<file path="config.mk">
export PLATFORM = asap7
export DESIGN_NAME = rr_mux8_arbiter
export DESIGN_NICKNAME = d
export VERILOG_FILES = /design/src/rtl/rr_mux8_pkg.sv /design/src/rtl/rr_mux8_w.sv /design/src/rtl/rr_mux8_arbiter.sv
export SDC_FILE = /design/constraint.sdc
export NUM_CORES = 1
export LEC_CHECK = 0
export BUFFER_PORTS_ARGS = -buffer_cell BUFx2_ASAP7_75t_R
export CAP_MARGIN = 15
export CORE_UTILIZATION = 60
export CORNER = BC
export CTS_BUF_LIST = BUFx8_ASAP7_75t_R
export DETAILED_ROUTE_END_ITERATION = 8
export PLACE_DENSITY = 0.92
export RECOVER_POWER = 100
export SLEW_MARGIN = 20
export SYNTH_ARGS = -nofsm -noshare
export SYNTH_HDL_FRONTEND = slang
export SYNTH_SLANG_ARGS = --single-unit
export TNS_END_PERCENT = 10
</file>
<file path="constraint.sdc">
# times in ps, capacitances in fF
create_clock -name clk -period 340 [get_ports clk]
set_input_delay 17 -clock clk [delete_from_list [all_inputs] [get_ports clk]]
set_output_delay 17 -clock clk [all_outputs]
set_load 3 [all_outputs]
</file>
<file path="src/rtl/rr_mux8_pkg.sv">
// Shared constants and state encoding for the 8-way round-robin mux arbiter.
package rr_mux8_pkg;

  localparam int NUM_REQ = 8;
  localparam int SEL_W   = 3;
  localparam int HOLD_W  = 4;

  typedef enum logic {
    ST_IDLE  = 1'b0,
    ST_GRANT = 1'b1
  } state_e;

endpackage

</file>
<file path="src/rtl/rr_mux8_w.sv">
// Combinational 8:1 slice mux; output forced to zero whenever no grant is active.
module mux8_w
  import rr_mux8_pkg::*;
#(
  parameter int DATA_W = 1
) (
  input  logic [NUM_REQ*DATA_W-1:0] din,
  input  logic [SEL_W-1:0]          sel,
  input  logic                      valid,
  output logic [DATA_W-1:0]         dout
);

  // Pick the selected slice, gated by valid so an idle path reads as zero.
  always_comb begin
    dout = '0;
    if (valid) begin
      dout = din[sel*DATA_W +: DATA_W];
    end
  end

endmodule

</file>
<file path="src/rtl/rr_mux8_arbiter.sv">
// Round-robin arbiter for 8 requesters sharing one select datapath.
// Each grant lasts at most MAX_HOLD cycles; the releasing requester drops to
// lowest priority so a steady requester cannot starve the others.
//
// state    | meaning
// ---------+-----------------------------------------------
// ST_IDLE  | no grant; first request from ptr wins next edge
// ST_GRANT | gnt[sel] active; hold_cnt counts burst cycles
module rr_mux8_arbiter
  import rr_mux8_pkg::*;
#(
  parameter int DATA_W   = 1,
  parameter int MAX_HOLD = 4
) (
  input  logic                      clk,
  input  logic                      rst,
  input  logic [NUM_REQ-1:0]        req,
  input  logic [NUM_REQ*DATA_W-1:0] din,
  output logic [NUM_REQ-1:0]        gnt,
  output logic [SEL_W-1:0]          sel,
  output logic                      valid,
  output logic [DATA_W-1:0]         dout
);

  localparam logic [HOLD_W-1:0] HOLD_LAST = HOLD_W'(MAX_HOLD - 1);

  state_e              state_q, state_d;
  logic [NUM_REQ-1:0]  gnt_q, gnt_d;
  logic [SEL_W-1:0]    sel_q, sel_d;
  logic [SEL_W-1:0]    ptr_q, ptr_d;
  logic [HOLD_W-1:0]   hold_q, hold_d;

  logic [SEL_W-1:0]    search_base;
  logic [SEL_W:0]      pick;
  logic                pick_found;
  logic [SEL_W-1:0]    pick_idx;
  logic                release_now;

  // Returns {found, index} of the first set request at or above start, wrapping 7->0.
  // The loop runs downward so the candidate closest to start is written last and wins.
  function automatic logic [SEL_W:0] rr_pick(input logic [NUM_REQ-1:0] r,
                                             input logic [SEL_W-1:0]   start);
    logic [SEL_W-1:0] idx;
    logic [SEL_W:0]   result;
    result = '0;
    for (int k = NUM_REQ - 1; k >= 0; k--) begin
      idx = start + SEL_W'(k);
      if (r[idx]) begin
        result = {1'b1, idx};
      end
    end
    return result;
  endfunction

  // In a burst the search starts just past the current owner, which is also
  // where ptr lands on release, so the owner is considered last.
  always_comb begin
    search_base = (state_q == ST_GRANT) ? sel_q + 3'd1 : ptr_q;
    pick        = rr_pick(req, search_base);
    pick_found  = pick[SEL_W];
    pick_idx    = pick[SEL_W-1:0];
    release_now = (state_q == ST_GRANT) && (!req[sel_q] || (hold_q == HOLD_LAST));
  end

  // Next-state logic: start, extend, hand over or end a grant.
  always_comb begin
    state_d = state_q;
    gnt_d   = gnt_q;
    sel_d   = sel_q;
    ptr_d   = ptr_q;
    hold_d  = hold_q;
    case (state_q)
      ST_IDLE: begin
        if (pick_found) begin
          state_d = ST_GRANT;
          sel_d   = pick_idx;
          gnt_d   = NUM_REQ'(1) << pick_idx;
          hold_d  = '0;
        end
      end
      ST_GRANT: begin
        if (release_now) begin
          ptr_d  = sel_q + 3'd1;
          hold_d = '0;
          if (pick_found) begin
            sel_d = pick_idx;
            gnt_d = NUM_REQ'(1) << pick_idx;
          end else begin
            state_d = ST_IDLE;
            gnt_d   = '0;
          end
        end else begin
          hold_d = hold_q + 4'd1;
        end
      end
      default: begin
        state_d = ST_IDLE;
        gnt_d   = '0;
      end
    endcase
  end

  // Single register bank for FSM state, pointer, burst counter and outputs.
  always_ff @(posedge clk or posedge rst) begin
    if (rst) begin
      state_q <= ST_IDLE;
      gnt_q   <= '0;
      sel_q   <= '0;
      ptr_q   <= '0;
      hold_q  <= '0;
    end else begin
      state_q <= state_d;
      gnt_q   <= gnt_d;
      sel_q   <= sel_d;
      ptr_q   <= ptr_d;
      hold_q  <= hold_d;
    end
  end

  assign gnt   = gnt_q;
  assign sel   = sel_q;
  assign valid = |gnt_q;

  mux8_w #(.DATA_W(DATA_W)) u_mux (
    .din   (din),
    .sel   (sel_q),
    .valid (valid),
    .dout  (dout)
  );

endmodule
</file>
==> results of run 1 <==
[per-layer routing]
metal / share of wire / wire length (µm) / up-vias
M2: 0.32 / 224 / 1477
M4: 0.14 / 95 / 19
M5: 0.014 / 10 / 0
M1: - / - / 1042
M7: 0 / 0 / -
M6: 0 / 0 / 0
M3: 0.52 / 362 / 227
[kinds of logic after synthesis]
kind of cell,Yosys count,synth area share
simple gates,78,0.233
buf+inv,36,0.0757
other cells,1,0.00136
flops,19,0.224
compound gates,116,0.441
xor+xnor,5,0.0249
[layout by cell type (no fill, tap or decap)]
master	n
TIEHIx1	19
AOI22x1	1
AND3x1	10
AO22x1	3
OA21x2	15
AO221x1	8
AOI21x1	10
OA22x2	1
OR5x2	1
XNOR2x2	4
OR4x1	5
BUFx2	31
NAND2x2	3
NOR2x1	12
OA221x2	1
OR3x1	6
OAI21x1	8
NAND2x1	13
AO31x2	1
OR5x1	1
OAI22x1	1
AOI211x1	2
OA211x2	20
AND4x1	1
AO211x2	8
AO32x1	10
DFFASRHQNx1	19
NOR3x1	1
BUFx8	3
AND2x2	16
INVx1	21
NOR3x2	1
INVx2	1
NAND3x1	1
XOR2x2	1
OR2x2	6
AO21x1	27
OR3x2	1
BUFx3	15
[state kept, by name, indices dropped and copies added (netlist names)]
signal / cells
gnt: 8
ptr_q: 3
sel: 3
state_q: 1
hold_q: 4
[repair_timing]
| item | in CTS | in global routing |
|---|---|---|
| resized for setup | 0 | 1 |
| setup buffers | 3 | 0 |
| endpoints found under the hold margin | 0 | 0 |
| setup endpoints to repair | 3 | 3 |
[path summary, 6_finish.rpt]
check,from,endpoint,slack (ps),cells after the start
hold / removal,rst,gnt[4]$_DFFE_PP0P_,9,2
min in group clk,req[4],hold_q[0]$_DFFE_PP0P_,42,5
setup reg to reg,sel[1]$_DFFE_PP0P_,gnt[1]$_DFFE_PP0P_,4,10
max in group asynchronous,rst,ptr_q[2]$_DFFE_PP0P_,313,2
hold reg to reg,hold_q[3]$_DFFE_PP0P_,hold_q[3]$_DFFE_PP0P_,42,1
setup / recovery,sel[1]$_DFFE_PP0P_,gnt[1]$_DFFE_PP0P_,4,10
[cells in the mapped netlist (all sizes together)]
cell,instances
NOR3,2
XNOR2,4
TIEHI,1
NAND3,1
AO32,10
OA22,1
XOR2,1
AND2,16
AO31,1
OAI21,8
OR4,5
AO21,27
BUF,15
OR5,2
OA221,1
AND4,1
AOI21,10
AO211,8
NAND2,16
AOI22,1
OR3,7
AND3,10
NOR2,12
OA21,15
OA211,20
OAI22,1
DFFASRHQN,19
AO221,8
OR2,6
AOI211,2
AO22,3
INV,21
[layout make-up]
| type | count | share of cell area |
|---|---|---|
| Multi-Input combinational cell | 199 | 0.606 |
| Inverter | 21 | 0.0247 |
| Timing Repair Buffer | 46 | 0.0962 |
| Clock buffer | 3 | 0.0141 |
| Sequential cell | 19 | 0.194 |
| Tie cell | 19 | 0.0224 |
| Tap cell | 52 | 0.0408 |
| Clock inverter | 1 | 0.00157 |
[critical path, stage by stage (launching register included)]
cell and delay (ps):
DFFASRHQNx1 57, BUFx3 28, NOR3x2 17, OR3x2 28, OA211x2 28, OA221x2 28
OR4x1 30, OR5x2 51, NAND2x2 21, NOR2x1 14, AO32x1 25
[metrics by stage]
stage	util	setup WS, ps	hold WS (ps)
after floorplan	-	30.3	28.5
after global routing	0.725	0.668	12.1
after detailed placement	0.709	0.312	41.9
final	0.725	4.07	9.45
after CTS	0.725	2.61	11.1
after global placement	0.709	8.07	41.2
==> run summary, run 1 <==
Outcome: complete, no violations
CP Class: reg -> reg
Largest cells by area after synthesis: DFFASRHQNx1, AO21x1, OA211x2
Worst rel slew slack: 0.640
# diodes: 0
RSZ-0062 raised after global routing: false
Cells after DPL: 353
Site Rows: 26
Detail Placement HPWL: 559 µm
# setup viols final: 0
CTS Sinks: 19
Setup crit end kind: register
Share of post-route cells with drive strength above 1: 0.419
Routed len/inst: 1.92 µm
Vias in the first global route: 2358
Synthesis-to-layout area growth: 15.4%
Sequential share of the synthesized area: 0.224
Final instance area: 37.1 µm²
Total vias in the final route: 2765
M3 Use GR: 0.208
Synth Cell Area: 32.2 µm²
# nets final: 327
Cells after Synth: 255
Non-filler cells, final: 360
DIE WIDTH: 9.32 µm
Die ar.: 86.9 µm²
Data required, critical path: 371 ps
Placed instance area: 36.3 µm²
Crit path max fanout: 10
Largest net degree at the start of global routing: 21
CORE AREA: 51.2 µm²
Synth top area share: 0.224
Yosys top cell by area: DFFASRHQNx1
H-tree Lvls: 1
Clock Tree Root: BUFx8
Worst Setup Start Kind: register
Syn Area/Cell: 0.126 µm²
# port buffers: 30
Setup TNS Final: 0 ps
I/O pin total: 31
Min-delay worst type: in -> async
Maxcap violations: 0
Register Area: 7.20 µm²
Final wirelength: 692 µm
Gpl congestion: 0.566
Post-synth cell types: 37
FILL cells: 254
Hold Vio Cnt, Final: 0
First-pass GRT wire length: 1090 µm
Critical path arrival: 366 ps
Grt ovf: 0
Top Usage Layer GRT: M2
DRC viols: 0
Vias/cell: 7.68
Multi-input gate area: 22.5 µm²
Final min period: 336 ps
Worst-path clk slew: 12 ps
Grt M2 use: 0.213
Max Clock Freq: 2980 MHz
Final period utilization: 0.988
Post-Route Skew: 1.64 ps
CTS tree: built
Warnings, synthesis: 1
Antenna-violating nets left: 0
M4 Use GR: 0.0277
Max Root-Sink Buffers: 2
CTS hold repair buffers: 0
TritonCTS Buffers: 3
Iter 0 DRT Violations: 62
Post-synthesis register bit count: 19
Drt pass-1 iters: 4
Initial Util: 0.628
Worst-Skew Late Latency: 34 ps
Die height: 9.32 µm
Final Max Slew Viols: 0
Tightest Pin Transition: 115 ps
Total GRT Usage: 0.0955
Power of run 1 is left out: the tool's default activity adds up to more than one toggle a clock period on the data nets, which glitch-free logic cannot reach.
==> run 2, diff against run 1 <==
CELL_PAD_IN_SITES_DETAIL_PLACEMENT = 1   (was unset)
CELL_PAD_IN_SITES_GLOBAL_PLACEMENT = 2   (was unset)
CORE_UTILIZATION = 39   (was 60)
GPL_ROUTABILITY_DRIVEN = 0   (was unset)
==> run summary, run 2 (synthesized netlist as in run 1, its figures left out) <==
CP max stage cell: DFFASRHQNx1
# diodes: 0 (unchanged)
Grt ovf: 0 (unchanged)
Most common cell after layout, fill and taps aside: BUFx2
Die ar.: 123 µm² (+41%)
Worst rel slew slack: 0.623 (-0.0162)
Routed len/inst: 2.02 µm (+5.0%)
Critical path arrival: 347 ps (-19 ps)
Critical path endpoint: gnt[5]$_DFFE_PP0P_
# port buffers: 30 (unchanged)
DRC viols: 0 (unchanged)
RSZ-0062 raised after global routing: false
Maxcap violations: 0 (unchanged)
Final wirelength: 749 µm (+8.2%)
Tightest Pin Transition: 121 ps (+5.19 ps)
Min-delay worst type: in -> async
Antenna-violating nets left: 0 (unchanged)
Max FFs per register: 8 (unchanged)
Setup TNS Final: 0 ps (unchanged)
Data required, critical path: 361 ps (-10 ps)
Final Max Slew Viols: 0 (unchanged)
Critical-path cell list: BUFx3 > OR2x2 > NAND2x1 > BUFx2 > AO211x2 > AND3x1 > AOI21x1 > OA211x2 > AO21x1 > AOI22x1 > AO32x1
M3 WL: 391 µm (+8.0%)
# setup viols final: 0 (unchanged)
Top Usage Layer GRT: M2
Flop2flop setup slack: 14 ps (+10 ps)
Post-CTS Resized: 0 (unchanged)
CORE AREA: 80.4 µm² (+57%)
Detail Placement HPWL: 618 µm (+10%)
Max Clock Freq: 3060 MHz (+2.9%)
M3 Use GR: 0.166 (-0.0425)
M2 Routed Length: 286 µm (+28%)
Critical path's top delay family: compound AO/OA/AOI/OAI gates
Vias in the first global route: 2493 (+5.7%)
Crit path max fanout: 11 (+1)
Max stage delay on crit path: 47 ps (-10 ps)
CP Class: reg -> reg
First-pass GRT wire length: 1210 µm (+11%)
Stages on worst setup path: 11 (+1)
Worst Setup Start Kind: register
Site Rows: 33 (+27%)
Outcome: complete, no violations
Largest net degree at the start of global routing: 20 (-4.8%)
Iter 0 DRT Violations: 39 (-37%)
# nets final: 324 (-0.92%)
Setup crit end kind: register
M4 Use GR: 0.0141 (-0.0135)
Grt M2 use: 0.172 (-0.0403)
WP buf/inv: 2 (+1)
Hold Vio Cnt, Final: 0 (unchanged)
Synthesis-to-layout area growth: 15.9%
CP Launch Point: sel[0]$_DFFE_PP0P_
Vias/cell: 7.28 (-5.2%)
R2R depth: 11 (+1)
Total GRT Usage: 0.0763 (-0.0192)
Reg-to-Reg End: gnt[5]$_DFFE_PP0P_
Reg2reg start: sel[0]$_DFFE_PP0P_
CTS Sinks: 19 (unchanged)
H-tree Lvls: 1 (unchanged)
M4 wire len: 49 µm (-48%)
Total vias in the final route: 2700 (-2.4%)
Final min period: 326 ps (-9.57 ps)
Commonest cells after routing, fill and taps aside: BUFx2, AO21x1, INVx1, OA211x2
Drt pass-1 iters: 4 (unchanged)
TritonCTS Buffers: 3 (unchanged)
Final period utilization: 0.960 (-0.0282)
Post-CTS Setup Repair Bufs: 0 (-3)
CTS tree: built
CTS hold repair buffers: 0 (unchanged)
Max Root-Sink Buffers: 2 (unchanged)
Clock Tree Root: BUFx8
Initial Util: 0.400 (-0.228)
Worst-Skew Late Latency: 34 ps (about the same)
Post-Route Skew: 1.61 ps (-0.0370 ps)
Share of post-route cells with drive strength above 1: 0.410 (-0.00900)
DIE WIDTH: 11.1 µm (+19%)
Worst-path clk slew: 12 ps (about the same)
Die height: 11.1 µm (+19%)
I/O pin total: 31 (unchanged)
==> run 2: cell count changes in the layout (fill, tap and decap cells not counted), sizes merged <==
cell | previous run | this run
BUF | 49 | 46
==> run 2: how the worst min path moves through the flow <==
stage / cells after the start / startpoint / slack [ps] / to
finish: 2 / rst / 11 / sel[0]$_DFFE_PP0P_
global route: 2 / rst / 14 / ptr_q[0]$_DFFE_PP0P_
CTS: 2 / rst / 12 / gnt[5]$_DFFE_PP0P_
detailed placement: 1 / hold_q[3]$_DFFE_PP0P_ / 41 / hold_q[3]$_DFFE_PP0P_
global placement: 1 / hold_q[3]$_DFFE_PP0P_ / 41 / hold_q[3]$_DFFE_PP0P_
floorplan: 1 / rst / 28 / gnt[0]$_DFFE_PP0P_
==> run 2: metal layers <==
metal / part of all wire / vias up
M7: 0 / -
M6: 0 / 0
M5: 0.028 / 0
M4: 0.065 / 25
M3: 0.52 / 125
M2: 0.38 / 1514
M1: - / 1036
==> run 2: final cells by class <==
class                   count  area [µm²]
clock buffers               3       0.525
clock inverters             1      0.0583
fillers                   562        43.1
inverters                  21       0.919
multi-input cells         199        22.5
flip-flops and latches     19        7.20
well taps                  66        1.92
tie cells                  19       0.831
repair buffers             43        3.32
==> run 2: worst reg2reg max path, stage delays in order, from the launching register on <==
cell         delay [ps]
DFFASRHQNx1          47
BUFx3                21
OR2x2                28
NAND2x1              21
BUFx2                29
AO211x2              29
AND3x1               26
AOI21x1              15
OA211x2              35
AO21x1               20
AOI22x1              20
AO32x1               24
==> run 2: through the flow <==
stage / utilization / std cells / instance area [µm²] / hold slack, ps / worst slack, ps
finish: 0.464 / 371 / 37.3 / 11.1 / 13.6
global route: 0.464 / 371 / 37.3 / 14.4 / 5.23
CTS: 0.465 / 371 / 37.3 / 12.4 / 18.9
detailed placement: 0.457 / 367 / 36.7 / 41.2 / 21.2
global placement: 0.457 / 367 / 36.7 / 40.5 / 25.4
floorplan: - / 273 / 33.0 / 28.5 / 30.3
Power of run 2 is left out for the same reason.
